--- src/rtl/i2s_lj16_frame_ctrl_pkg.sv ---
// Shared types and constants for the I2S to 16-bit LJ frame controller.
// FSM states, slot counter width and framing constants.
package i2s_pkg;
  localparam int OUT_BITS = 16;
  localparam int MIN_LEN  = 16;
  localparam int SLOT_W   = 6;

  typedef logic [SLOT_W-1:0] slot_t;
  typedef logic [SLOT_W:0]   len_t;

  typedef enum logic [1:0] {
    ST_IDLE,
    ST_MEASURE,
    ST_LOCKED
  } state_e;

  function automatic logic in_window(slot_t s);
    return (s >= slot_t'(1)) && (s <= slot_t'(OUT_BITS));
  endfunction
endpackage

--- src/rtl/i2s_lj16_frame_ctrl_if.sv ---
// Pin bundle between I2S receive pins, frame controller and the
// downstream 16-bit LJ serializer.
interface i2s_lj16_frame_ctrl_if;
  logic           lrck;
  logic           sdata_in;
  logic           lrck_out;
  logic           sdata_out;
  logic           data_en;
  logic           word_start;
  logic           locked;
  i2s_pkg::slot_t half_len;
  logic           err;

  modport master (
    output lrck, sdata_in,
    input  lrck_out, sdata_out, data_en,
    input  word_start, locked, half_len, err
  );

  modport slave (
    input  lrck, sdata_in,
    output lrck_out, sdata_out, data_en,
    output word_start, locked, half_len, err
  );
endinterface

--- src/rtl/i2s_lj16_frame_ctrl_lrck_slot_counter.sv ---
// LRCK sampler: edge pulse, saturating slot index and the length
// of the half-frame that just ended.
module lrck_slot_counter
  import i2s_pkg::*;
#(
  parameter int MAX_BITS = 32
) (
  input  logic  bck,
  input  logic  rst_n,
  input  logic  lrck_i,
  output logic  edge_o,
  output slot_t slot_o,
  output len_t  len_o,
  output logic  ovf_o
);
  localparam slot_t SAT = slot_t'(MAX_BITS + 1);

  logic  lrck_q, lrck_d;
  logic  vld_q, vld_d;
  slot_t s_q, s_d;
  logic  edge_w;

  // first sample after reset only primes lrck_q
  assign edge_w = vld_q && (lrck_i != lrck_q);

  always_comb begin
    lrck_d = lrck_i;
    vld_d  = 1'b1;
    s_d    = s_q;
    if (edge_w)
      s_d = '0;
    else if (s_q != SAT)
      s_d = s_q + 1'b1;
  end

  always_ff @(posedge bck) begin
    if (!rst_n) begin
      lrck_q <= 1'b0;
      vld_q  <= 1'b0;
      s_q    <= '0;
    end else begin
      lrck_q <= lrck_d;
      vld_q  <= vld_d;
      s_q    <= s_d;
    end
  end

  assign edge_o = edge_w;
  assign slot_o = s_d;
  assign len_o  = len_t'(s_q) + len_t'(1);
  assign ovf_o  = (s_d == SAT);
endmodule

--- src/rtl/i2s_lj16_frame_ctrl.sv ---
// Frame-lock FSM and LJ output framing for the I2S to 16-bit LJ path.
// Everything runs on posedge bck with one register of output latency.
module i2s_lj16_frame_ctrl
  import i2s_pkg::*;
#(
  parameter int MAX_BITS    = 32,
  parameter int LOCK_FRAMES = 2
) (
  input logic                  bck,
  input logic                  rst_n,
  i2s_lj16_frame_ctrl_if.slave io
);
  localparam len_t       MAX_L  = len_t'(MAX_BITS);
  localparam len_t       MIN_L  = len_t'(MIN_LEN);
  localparam len_t       OUT_L  = len_t'(OUT_BITS);
  localparam logic [3:0] LOCK_N = 4'(LOCK_FRAMES);

  logic  edge_w, ovf_w, legal_w, lose_w;
  slot_t slot_w;
  len_t  len_w;

  state_e     state_q, state_d;
  slot_t      stored_q, stored_d;
  logic [3:0] match_q, match_d, match_inc;
  slot_t      hlen_q, hlen_d;
  logic       lock_q, lock_d;
  logic       err_q, err_d;
  logic       de_q, de_d;
  logic       ws_q, ws_d;
  logic       sd_q, sd_d;
  logic       lro_q, lro_d;

  lrck_slot_counter #(
    .MAX_BITS (MAX_BITS)
  ) u_cnt (
    .bck    (bck),
    .rst_n  (rst_n),
    .lrck_i (io.lrck),
    .edge_o (edge_w),
    .slot_o (slot_w),
    .len_o  (len_w),
    .ovf_o  (ovf_w)
  );

  assign legal_w = (len_w >= MIN_L) && (len_w <= MAX_L);

  always_comb begin
    state_d   = state_q;
    stored_d  = stored_q;
    match_d   = match_q;
    match_inc = 4'd1;
    hlen_d    = hlen_q;
    lock_d    = lock_q;
    err_d     = 1'b0;
    lose_w    = 1'b0;
    unique case (state_q)
      ST_IDLE: begin
        stored_d = '0;
        match_d  = '0;
        if (edge_w)
          state_d = ST_MEASURE;
      end
      ST_MEASURE: begin
        if (edge_w && legal_w) begin
          if (len_w == len_t'(stored_q))
            match_inc = match_q + 4'd1;
          else
            stored_d = len_w[SLOT_W-1:0];
          match_d = match_inc;
          if (match_inc >= LOCK_N) begin
            state_d = ST_LOCKED;
            lock_d  = 1'b1;
            hlen_d  = len_w[SLOT_W-1:0];
          end
        end else if (edge_w || ovf_w) begin
          state_d = ST_IDLE;
        end
      end
      ST_LOCKED: begin
        // an edge inside the 16-bit window is also a framing fault
        if (edge_w)
          lose_w = !legal_w || (len_w != len_t'(hlen_q)) ||
                   (len_w <= OUT_L);
        else
          lose_w = ovf_w;
        if (lose_w) begin
          state_d = ST_IDLE;
          lock_d  = 1'b0;
          hlen_d  = '0;
          err_d   = 1'b1;
        end
      end
      default: state_d = ST_IDLE;
    endcase
  end

  always_comb begin
    de_d  = (state_q == ST_LOCKED) && in_window(slot_w) && !lose_w;
    ws_d  = de_d && (slot_w == slot_t'(1));
    sd_d  = de_d && io.sdata_in;
    lro_d = (slot_w == slot_t'(1)) ? io.lrck : lro_q;
  end

  always_ff @(posedge bck) begin
    if (!rst_n) begin
      state_q  <= ST_IDLE;
      stored_q <= '0;
      match_q  <= '0;
      hlen_q   <= '0;
      lock_q   <= 1'b0;
      err_q    <= 1'b0;
      de_q     <= 1'b0;
      ws_q     <= 1'b0;
      sd_q     <= 1'b0;
      lro_q    <= 1'b0;
    end else begin
      state_q  <= state_d;
      stored_q <= stored_d;
      match_q  <= match_d;
      hlen_q   <= hlen_d;
      lock_q   <= lock_d;
      err_q    <= err_d;
      de_q     <= de_d;
      ws_q     <= ws_d;
      sd_q     <= sd_d;
      lro_q    <= lro_d;
    end
  end

  assign io.lrck_out   = lro_q;
  assign io.sdata_out  = sd_q;
  assign io.data_en    = de_q;
  assign io.word_start = ws_q;
  assign io.locked     = lock_q;
  assign io.half_len   = hlen_q;
  assign io.err        = err_q;
endmodule

--- src/flat_wrapper.sv ---
// flat-port wrapper written by rule: the top's interface ports become plain ports
module i2s_lj16_frame_ctrl_flat import i2s_pkg::*;
#(
  parameter int MAX_BITS    = 32,
  parameter int LOCK_FRAMES = 2
)
  (bck, rst_n, io_lrck, io_sdata_in, io_lrck_out, io_sdata_out, io_data_en, io_word_start, io_locked, io_half_len, io_err);
  i2s_lj16_frame_ctrl_if io_i ();
  input logic bck;
  input logic rst_n;
  input wire logic [$bits(io_i.lrck)-1:0] io_lrck;
  input wire logic [$bits(io_i.sdata_in)-1:0] io_sdata_in;
  output wire logic [$bits(io_i.lrck_out)-1:0] io_lrck_out;
  output wire logic [$bits(io_i.sdata_out)-1:0] io_sdata_out;
  output wire logic [$bits(io_i.data_en)-1:0] io_data_en;
  output wire logic [$bits(io_i.word_start)-1:0] io_word_start;
  output wire logic [$bits(io_i.locked)-1:0] io_locked;
  output wire logic [$bits(io_i.half_len)-1:0] io_half_len;
  output wire logic [$bits(io_i.err)-1:0] io_err;
  assign io_i.lrck = io_lrck;
  assign io_i.sdata_in = io_sdata_in;
  assign io_lrck_out = io_i.lrck_out;
  assign io_sdata_out = io_i.sdata_out;
  assign io_data_en = io_i.data_en;
  assign io_word_start = io_i.word_start;
  assign io_locked = io_i.locked;
  assign io_half_len = io_i.half_len;
  assign io_err = io_i.err;
  i2s_lj16_frame_ctrl #(.MAX_BITS(MAX_BITS), .LOCK_FRAMES(LOCK_FRAMES)) u_core (.bck(bck), .rst_n(rst_n), .io(io_i));
endmodule
--- config.mk ---
export PLATFORM = asap7
export DESIGN_NAME = i2s_lj16_frame_ctrl_flat
export DESIGN_NICKNAME = d
export VERILOG_FILES = /design/src/rtl/i2s_lj16_frame_ctrl_pkg.sv /design/src/rtl/i2s_lj16_frame_ctrl_if.sv /design/src/rtl/i2s_lj16_frame_ctrl_lrck_slot_counter.sv /design/src/rtl/i2s_lj16_frame_ctrl.sv /design/src/flat_wrapper.sv
export SDC_FILE = /design/constraint.sdc
export NUM_CORES = 1
export LEC_CHECK = 0
export BUFFER_PORTS_ARGS = -buffer_cell BUFx2_ASAP7_75t_R
export CORE_MARGIN = 1.2
export CORE_UTILIZATION = 54
export CORNER = BC
export DETAILED_ROUTE_END_ITERATION = 6
export PLACE_DENSITY_LB_ADDON = 0.2
export SETUP_SLACK_MARGIN = 10.0
export SLEW_MARGIN = 20
export SYNTH_ARGS = -nofsm -noshare
export SYNTH_HDL_FRONTEND = slang
export SYNTH_HIERARCHICAL = 1
export SYNTH_MINIMUM_KEEP_SIZE = 0
export SYNTH_SLANG_ARGS = --single-unit
--- constraint.sdc ---
# times in ps, capacitances in fF
create_clock -name bck -period 280 [get_ports bck]
set_input_delay 84 -clock bck [delete_from_list [all_inputs] [get_ports bck]]
set_output_delay 84 -clock bck [all_outputs]
set_load 5 [all_outputs]
==> impl_metrics.json, run 1 <==
{
  "run_status": "finished, final reports clean",
  "worst-endpoint-arrival_ps": 295,
  "final-max-slew-violation-count": 0,
  "worstMarginPinSlew_ps": 64.29,
  "ys_seq_area_frac": 0.3360,
  "rsz0062_at_grt": "false",
  "synth_seq_cells": 32,
  "starting_density": 0.5551,
  "worstSetupPathType": "flop to flop",
  "maximum_single_stage_delay_on_the_critical_path_ps": 47,
  "height_of_the_die_um": 9.571,
  "area_growth_syn_to_layout_pct": 16.95,
  "slew_headroom": 0.7991,
  "post_layout_nonfiller_instances": 306,
  "drt-total-wl_um": 475,
  "top_level_ports": 16,
  "tritoncts": "done",
  "drt_first_iter_violations": 16,
  "clockRootBuffer": "BUFx2",
  "peak_clock_frequency_supported_by_timing_ghz": 3.768,
  "cts.hold.buffers_added": 0,
  "first_global_vias": 1760,
  "min_period_over_period": 0.9479,
  "die-area_um2": 91.60,
  "synth.avg_cell_area_um2": 0.1263,
  "num_antenna_cells": 0,
  "die_x_um": 9.571,
  "cts_max_level": 2,
  "path_delay_family": "simple AND/OR/NAND/NOR gates",
  "pre_cts_ws_ps": -16.31,
  "pwr_dens_nw_per_um2": 10610,
  "finish.net_count": 257,
  "grt_pass1_wl_um": 775,
  "post_route_cells_drive_above_1_share": 0.4488,
  "yosys_warnings": 34,
  "number_of_violations_of_the_max_capacitance_limit": 0,
  "cts.sink_count": 32,
  "grt_max_degree": 26,
  "fin_crit_ps": 265.4,
  "clock_skew_ps": 3.240,
  "hold_class": "flop to flop",
  "synth.net_count": 224,
  "critical_path.slowest_cell": "DFFHQNx2",
  "core-area_um2": 50.04,
  "dp_hpwl_um": 345.9,
  "route.vias.total": 1989,
  "final_common_cell": "INVx1",
  "post-place-cells": 292,
  "worst_skew_pair.late_latency_ps": 38,
  "total_congestion_overflow_after_global_routing": 0,
  "power.static_leakage_nw": 22.94,
  "via_per_inst": 6.500,
  "antenna_viol_nets_final": 0,
  "most_frequent_cells_in_the_layout": "31 x INVx1, 30 x DFFHQNx1, 24 x AND3x1",
  "cts-buffers-inserted": 5,
  "clk_pin_slew_ps": 23,
  "portBuffers": 15,
  "track_usage": 0.06649,
  "fin_setup_tns_ps": 0,
  "crit_chain": "BUFx6f, OR3x1, XOR2x2, OR4x1, OR5x1, BUFx3, AOI21x1, AND3x4, AO22x2",
  "critical_path_peak_fanout": 7,
  "drc": 0,
  "drt_pre_antenna_iters": 3,
  "fp-row-count": 26,
  "finalSetupViolations": 0,
  "design_power_total_uw": 344.6,
  "ir_worst_vdd_mv": 1.947,
  "finalWeightedCongestion": 0.5753,
  "timing.final.ws_setup_ps": 14.59,
  "wl_per_cell_um": 1.552,
  "syn_inst": 220,
  "max-clock-path-buffers": 2,
  "synth_cell_area_um2": 27.78,
  "crit_required_ps": 310,
  "worstSetupEndpointType": "flop",
  "hold_violations": 0,
  "setup.worst_path.start_class": "flop",
  "critical_path_buf_inv_count": 2,
  "yosysUniqueCellTypes": 29
}
## per-stage QoR
| stage | hold WS, ps | util | area [um^2] |
|---|---|---|---|
| global placement | 47.37 | 0.6247 | 31.26 |
| detailed placement | 47.74 | 0.6247 | 31.26 |
| floorplan | 46.82 | - | 28.23 |
| global route | 50.23 | 0.6492 | 32.48 |
| finish | 48.39 | 0.6492 | 32.48 |
| CTS | 48.33 | 0.6381 | 31.93 |
## Yosys cell counts, drive strengths merged
library cell / n / area (um^2)
OA211: 8 / 0.9331
OR2: 5 / 0.4374
AND5: 7 / 0.8165
NAND2: 9 / 0.7873
OAI21: 5 / 0.5832
AND2: 12 / 1.108
OR4: 6 / 0.6124
DFFHQN: 32 / 9.331
XNOR2: 8 / 1.283
AND4: 5 / 0.5103
OR3: 5 / 0.4374
AO21: 5 / 0.4374
AND3: 27 / 2.391
INV: 33 / 1.443
AOI21: 1 / 0.1166
OA21: 4 / 0.4082
NOR2: 10 / 0.8748
AO221: 6 / 0.9623
AOI211: 1 / 0.1750
OR5: 2 / 0.2333
XOR2: 9 / 1.443
AO22: 6 / 0.8748
AO31: 2 / 0.4666
BUF: 12 / 1.108
## registers in the layout, summed over array words and instances (netlist names)
signal,flops
u_core/u_cnt/vld_q,1
u_core/io.locked,1
u_core/io.data_en,1
u_core/io.err,1
u_core/io.half_len,6
u_core/match_q,4
u_core/stored_q,6
u_core/state_q,2
u_core/u_cnt/lrck_q,1
u_core/u_cnt/s_q,6
u_core/io.lrck_out,1
u_core/io.sdata_out,1
u_core/io.word_start,1
## worst register-to-register path: stages, from the launching register on
cell and delay (ps):
DFFHQNx2 47, BUFx6f 18, OR3x1 21, XOR2x2 23
OR4x1 26, OR5x1 40, BUFx3 20, AOI21x1 17
AND3x4 27, AO22x2 19
## layer usage
layer,routed length (um),GRT usage,up-vias,share of wire
M6,0,0,0,0
M4,38,0.02192,19,0.080
M2,201,0.1542,1049,0.42
M1,-,-,831,-
M3,222,0.1266,90,0.47
M5,12,0.02092,0,0.025
M7,0,0,-,0
## layout make-up
type | instances | area (um^2)
clock buffers | 7 | 0.5978
clock inverters | 1 | 0.07290
repair buffers | 37 | 3.193
inverters | 33 | 1.502
well taps | 52 | 1.516
multi-input cells | 144 | 16.24
fillers | 283 | 17.55
flip-flops and latches | 32 | 9.360
## cell families after synthesis
kind of cell / synth area share
xor gates and xnor gates: 0.09816
buffers and inverters: 0.09186
AOI/OAI and AO/OA: 0.1785
DFF: 0.3360
and+or+nand+nor: 0.2955
## path summary, 6_finish.rpt
check                           start                 end  slack [ps]  depth (start not counted)
setup / recovery  u_core/u_cnt/s_q[0]  u_core/stored_q[1]          15                          9
hold / removal     u_core/stored_q[1]  u_core/stored_q[1]          48                          2
setup reg to reg  u_core/u_cnt/s_q[0]  u_core/stored_q[1]          15                          9
hold reg to reg    u_core/stored_q[1]  u_core/stored_q[1]          48                          2
## timing repair
action / CTS / global route
setup buffers: 0 / 5
setup endpoints to repair: 0 / 18
gates resized for setup: 0 / 0
## report_power, final
part           switching (mW)  internal, mW
clock                  0.0622        0.0430
combinational          0.0316        0.0304
sequential            0.00242         0.175
Note: power is estimated with default switching activity, not from simulation.
==> run 2, diff against run 1 <==
--- a/config.mk
+++ b/config.mk
@@ -7,7 +7,7 @@
 export LEC_CHECK = 0
 export BUFFER_PORTS_ARGS = -buffer_cell BUFx2_ASAP7_75t_R
 export CORE_MARGIN = 1.2
-export CORE_UTILIZATION = 54
+export CORE_UTILIZATION = 35
 export CORNER = BC
 export DETAILED_ROUTE_END_ITERATION = 6
 export PLACE_DENSITY_LB_ADDON = 0.2
==> run 2 against run 1 <==
  * Critical endpoint is now u_core/state_q[1]
  * Global-route usage down 1.6 points
  * Cell count up 4.9%
  * Register-to-register slack about the same
  * Worst hold slack worse by 0.27 ps
  * Sequential power about the same
  * Highest routed layer unchanged
  * Clock skew up 0.16 ps
==> impl_metrics.json, run 2 (synthesized netlist as in run 1, its figures left out) <==
{
  "worst_hold_path.num_cells": 2,
  "hold_class": "flop to flop",
  "final_common_cell": "INVx1",
  "utilization": 0.4318,
  "timing.rr.end": "u_core/state_q[1]",
  "cts.hold.buffers_added": 0,
  "worstMarginPinSlew_ps": 77.15,
  "wl_per_cell_um": 1.607,
  "finish.net_count": 260,
  "top_level_ports": 16,
  "grt_pass1_wl_um": 831,
  "worstSetupEndpointType": "flop",
  "antenna_viol_nets_final": 0,
  "cts_max_level": 2,
  "track_usage": 0.05036,
  "critical_path_peak_fanout": 6,
  "grt_max_degree": 29,
  "fp-row-count": 32,
  "worst-endpoint-arrival_ps": 303,
  "finalWeightedCongestion": 0.5282,
  "drt_first_iter_violations": 61,
  "final-max-slew-violation-count": 0,
  "timing.hold.ws_ps": 48.13,
  "tritoncts": "done",
  "worst_case_reg_to_reg_path_depth": 10,
  "peak_clock_frequency_supported_by_timing_ghz": 3.769,
  "num_antenna_cells": 0,
  "rsz0062_at_grt": "true",
  "first_global_vias": 1839,
  "drt-total-wl_um": 516,
  "height_of_the_die_um": 11.31,
  "drc": 0,
  "cts.sink_count": 32,
  "total_congestion_overflow_after_global_routing": 0,
  "route.m3.wl_um": 246,
  "post_route_cells_drive_above_1_share": 0.4553,
  "worstSetupPathType": "flop to flop",
  "clock_skew_ps": 3.399,
  "clockRootBuffer": "BUFx2",
  "clk_pin_slew_ps": 23,
  "dp_hpwl_um": 369.6,
  "portBuffers": 15,
  "hold_end": "u_core/stored_q[2]",
  "multi_input_logic_area_um2": 16.24,
  "pwr_dens_nw_per_um2": 10540,
  "nFillCells": 401,
  "crit_required_ps": 318,
  "setup.worst_path.start_class": "flop",
  "cts-buffers-inserted": 5,
  "routedLengthm2_um": 231,
  "number_of_violations_of_the_max_capacitance_limit": 0,
  "hold_violations": 0,
  "core-area_um2": 76.52,
  "die_x_um": 11.31,
  "seq_area_um2": 9.360,
  "power.static_leakage_nw": 23.07,
  "postCtsResizedCells": 0,
  "reg2reg_from": "u_core/u_cnt/s_q[0]",
  "r2r_setup_slack_ps": 15,
  "run_status": "finished, final reports clean",
  "timing.hold.worst.start": "u_core/stored_q[2]",
  "route.vias.total": 1990,
  "min_period_over_period": 0.9475,
  "most_frequent_cells_in_the_layout": "31 x INVx1, 30 x DFFHQNx1, 24 x AND3x1",
  "starting_density": 0.3630,
  "fin_crit_ps": 265.3,
  "m4WireLength_um": 26,
  "ir_worst_vdd_mv": 2.316,
  "cp-startpoint": "u_core/u_cnt/s_q[0]",
  "worst_skew_pair.late_latency_ps": 38,
  "max-clock-path-buffers": 2,
  "area_growth_syn_to_layout_pct": 18.95,
  "finalSetupViolations": 0,
  "slew_headroom": 0.7589,
  "drt_pre_antenna_iters": 4,
  "die-area_um2": 127.9,
  "via_per_inst": 6.199
}
==> run 2: cell types whose count changed in the layout (fill, tap and decap cells not counted) <==
| cell | delta |
|---|---|
| BUFx6f | -1 |
| BUFx3 | +4 |
==> run 2: per-layer routing <==
layer	vias to the layer above	track usage	share of wire
M3	75	0.09710	0.48
M6	0	0	0
M4	13	0.01533	0.050
M7	-	0	0
M2	1065	0.1207	0.45
M1	837	-	-
M5	0	0.01157	0.021
==> run 2: through the flow <==
stage                     std cells  instance area, um^2  power [mW]  TNS (ps)  setup slack, ps
after CTS                       320                32.92      0.3509         0            11.32
after floorplan                 220                28.23      0.2386    -64.94           -10.82
after detailed placement        309                31.99      0.2467    -182.6           -15.29
final                           321                33.04      0.3481         0            14.70
after global placement          309                31.99      0.2467    -160.5           -14.40
after global routing            321                33.04      0.3589         0            7.744
==> run 2: how the worst max path moves through the flow <==
stage / slack [ps] / endpoint / cells past startpoint
2_1_floorplan: -11 / u_core/io.half_len[0] / 10
3_3_place_gp: -14 / u_core/state_q[0] / 10
3_5_place_dp: -15 / u_core/state_q[0] / 10
4_1_cts: 11 / u_core/stored_q[3] / 9
5_1_grt: 8 / u_core/io.half_len[2] / 9
6_report: 15 / u_core/state_q[1] / 10
==> run 2: final cells by class <==
cell class	instances	area share
clock buffer	7	0.01809
clock inverter	1	0.002207
inverter	33	0.04545
multi-input combinational	144	0.4916
sequential	32	0.2833
tap	64	0.05649
timing repair buffer	40	0.1028
==> run 2: what timing repair did <==
| action | in CTS | in global routing |
|---|---|---|
| pin swaps | 1 | 7 |
| setup endpoints to repair | 15 | 17 |
| cloned | 0 | 1 |
| setup buffers | 3 | 0 |
==> run 2: critical path: stages, from the launching register on <==
cell      delay, ps
DFFHQNx2         49
BUFx3            17
OR3x1            20
XOR2x2           26
OR4x1            27
OR5x1            37
BUFx3            20
AOI21x1          15
BUFx3            18
OAI21x1           7
OA211x2          28
==> run 2: power by group <==
part           switching (mW)  internal, mW  total (mW)
clock                  0.0630        0.0431       0.106
sequential            0.00269         0.175       0.178
combinational          0.0320        0.0325      0.0645
total                  0.0976         0.250       0.348
==> run 3, diff against run 2 <==
--- a/config.mk
+++ b/config.mk
@@ -6,6 +6,8 @@
 export NUM_CORES = 1
 export LEC_CHECK = 0
 export BUFFER_PORTS_ARGS = -buffer_cell BUFx2_ASAP7_75t_R
+export CELL_PAD_IN_SITES_DETAIL_PLACEMENT = 1
+export CELL_PAD_IN_SITES_GLOBAL_PLACEMENT = 1
 export CORE_MARGIN = 1.2
 export CORE_UTILIZATION = 35
 export CORNER = BC
==> run 3 against run 2 <==
  * First-iteration DRC count is 1.6% higher
  * Worst hold slack worse by 0.75 ps
  * Global-route usage rose by 0.53 points
  * Largest cell class unchanged
  * Sequential power barely moved
  * Sequential cell count did not move
  * Wire length is 7.6% higher
  * Worst setup slack got worse by 2.7 ps
==> impl_metrics.json, run 3 (synthesized netlist as in run 1, its figures left out) <==
{
  "die_x_um": 11.31,
  "min_period_over_period": 0.9572,
  "timing.hold.ws_ps": 47.37,
  "peak_clock_frequency_supported_by_timing_ghz": 3.731,
  "core-area_um2": 76.52,
  "seq_area_um2": 9.360,
  "hold_class": "flop to flop",
  "drc": 0,
  "timing.final.ws_setup_ps": 11.98,
  "ir_worst_vdd_mv": 2.154,
  "worstMarginPinSlew_ps": 84.63,
  "portBuffers": 15,
  "cts.sink_count": 32,
  "route.vias.total": 1988,
  "drt-total-wl_um": 555,
  "grt_pass1_wl_um": 911,
  "area_growth_syn_to_layout_pct": 23.57,
  "first_global_vias": 1957,
  "height_of_the_die_um": 11.31,
  "final_common_cell": "INVx1",
  "utilization": 0.4486,
  "worst-endpoint-arrival_ps": 303,
  "max-clock-path-buffers": 2,
  "track_usage": 0.05567,
  "design_power_total_uw": 329.1,
  "clk_pin_slew_ps": 21,
  "drt_first_iter_violations": 62,
  "setup.worst_path.start_class": "flop",
  "worstSetupPathType": "flop to flop",
  "nFillCells": 495,
  "cts_max_level": 2,
  "pre_cts_ws_ps": -13.49,
  "slew_headroom": 0.7355,
  "finalSetupViolations": 0,
  "post_layout_nonfiller_instances": 319,
  "wl_per_cell_um": 1.740,
  "clockRootBuffer": "BUFx2",
  "m4WireLength_um": 19,
  "antenna_viol_nets_final": 0,
  "num_antenna_cells": 0,
  "total_congestion_overflow_after_global_routing": 0,
  "multi_input_logic_area_um2": 17.61,
  "finish.net_count": 260,
  "starting_density": 0.3630,
  "number_of_violations_of_the_max_capacitance_limit": 0,
  "most_frequent_cells_in_the_layout": "31 x INVx1, 30 x DFFHQNx1, 24 x AND3x1",
  "critical_path_peak_fanout": 6,
  "fp-row-count": 32,
  "power.static_leakage_nw": 24.13,
  "cts-buffers-inserted": 5,
  "fin_crit_ps": 268.0,
  "clock_skew_ps": 2.747,
  "final-max-slew-violation-count": 0,
  "pwr_dens_nw_per_um2": 9589,
  "top_level_ports": 16,
  "route.m3.wl_um": 267,
  "worst_skew_pair.late_latency_ps": 36,
  "finalWeightedCongestion": 0.5492,
  "rsz0062_at_grt": "true",
  "via_per_inst": 6.232,
  "routedLengthm2_um": 257,
  "post-place-cells": 307,
  "crit_required_ps": 315,
  "drt_pre_antenna_iters": 4,
  "grt_max_degree": 29,
  "worstSetupEndpointType": "flop",
  "post_route_cells_drive_above_1_share": 0.4863,
  "die-area_um2": 127.9,
  "hold_violations": 0,
  "run_status": "finished, final reports clean",
  "tritoncts": "done",
  "dp_hpwl_um": 413
}
[run 3: changes by cell type in the layout (fill, tap and decap cells not counted), sizes merged]
cell | before | now
BUF | 47 | 45
INV | 34 | 33
NOR2 | 10 | 11
[run 3: routing by layer]
| layer | global-route usage | up-vias | share of wire |
|---|---|---|---|
| M7 | 0 | - | 0 |
| M6 | 0 | 0 | 0 |
| M5 | 0.01290 | 0 | 0.018 |
| M4 | 0.01596 | 13 | 0.034 |
| M3 | 0.1064 | 49 | 0.48 |
| M2 | 0.1352 | 1090 | 0.46 |
| M1 | - | 836 | - |
[run 3: power breakdown]
part	internal, mW	switching (mW)	leakage, nW
Sequential	0.175	0.00250	5.33
Combinational	0.0336	0.0351	18.5
Clock	0.0287	0.0541	0.261
[run 3: final cells by class]
cell class	instances	area share
well taps	64	0.05438
multi-input cells	145	0.5132
clock buffers	6	0.01274
flip-flops and latches	32	0.2727
inverters	33	0.04376
repair buffers	39	0.1032
[run 3: what timing repair did]
action | 4_1_cts | 5_1_grt
resized for setup | 0 | 11
setup buffers | 1 | 3
pin swaps | 1 | 14
endpoints found under the setup margin | 15 | 18
cloned | 1 | 1
hold buffers | 0 | 0
[run 3: critical path, cell delays in order, from the launching register on]
cell      delay [ps]
DFFHQNx2          49
OR4x1             38
XOR2x2            36
XNOR2x2           26
OR4x2             39
OR4x1             33
OA211x2           28
AO21x1            16
[run 3: path summary, 6_finish.rpt]
kind	from	endpoint	slack [ps]	depth (start not counted)
min	u_core/stored_q[4]	u_core/stored_q[4]	47	2
max	u_core/u_cnt/s_q[1]	u_core/state_q[0]	12	7
min reg2reg	u_core/stored_q[4]	u_core/stored_q[4]	47	2
max reg2reg	u_core/u_cnt/s_q[1]	u_core/state_q[0]	12	7
[run 3: through the flow]
stage,cell area (um^2),TNS [ps]
after floorplan,28.23,-64.94
after global placement,32.05,-137.5
after detailed placement,32.05,-140.9
after CTS,32.69,0
after global routing,34.32,0
final,34.32,0
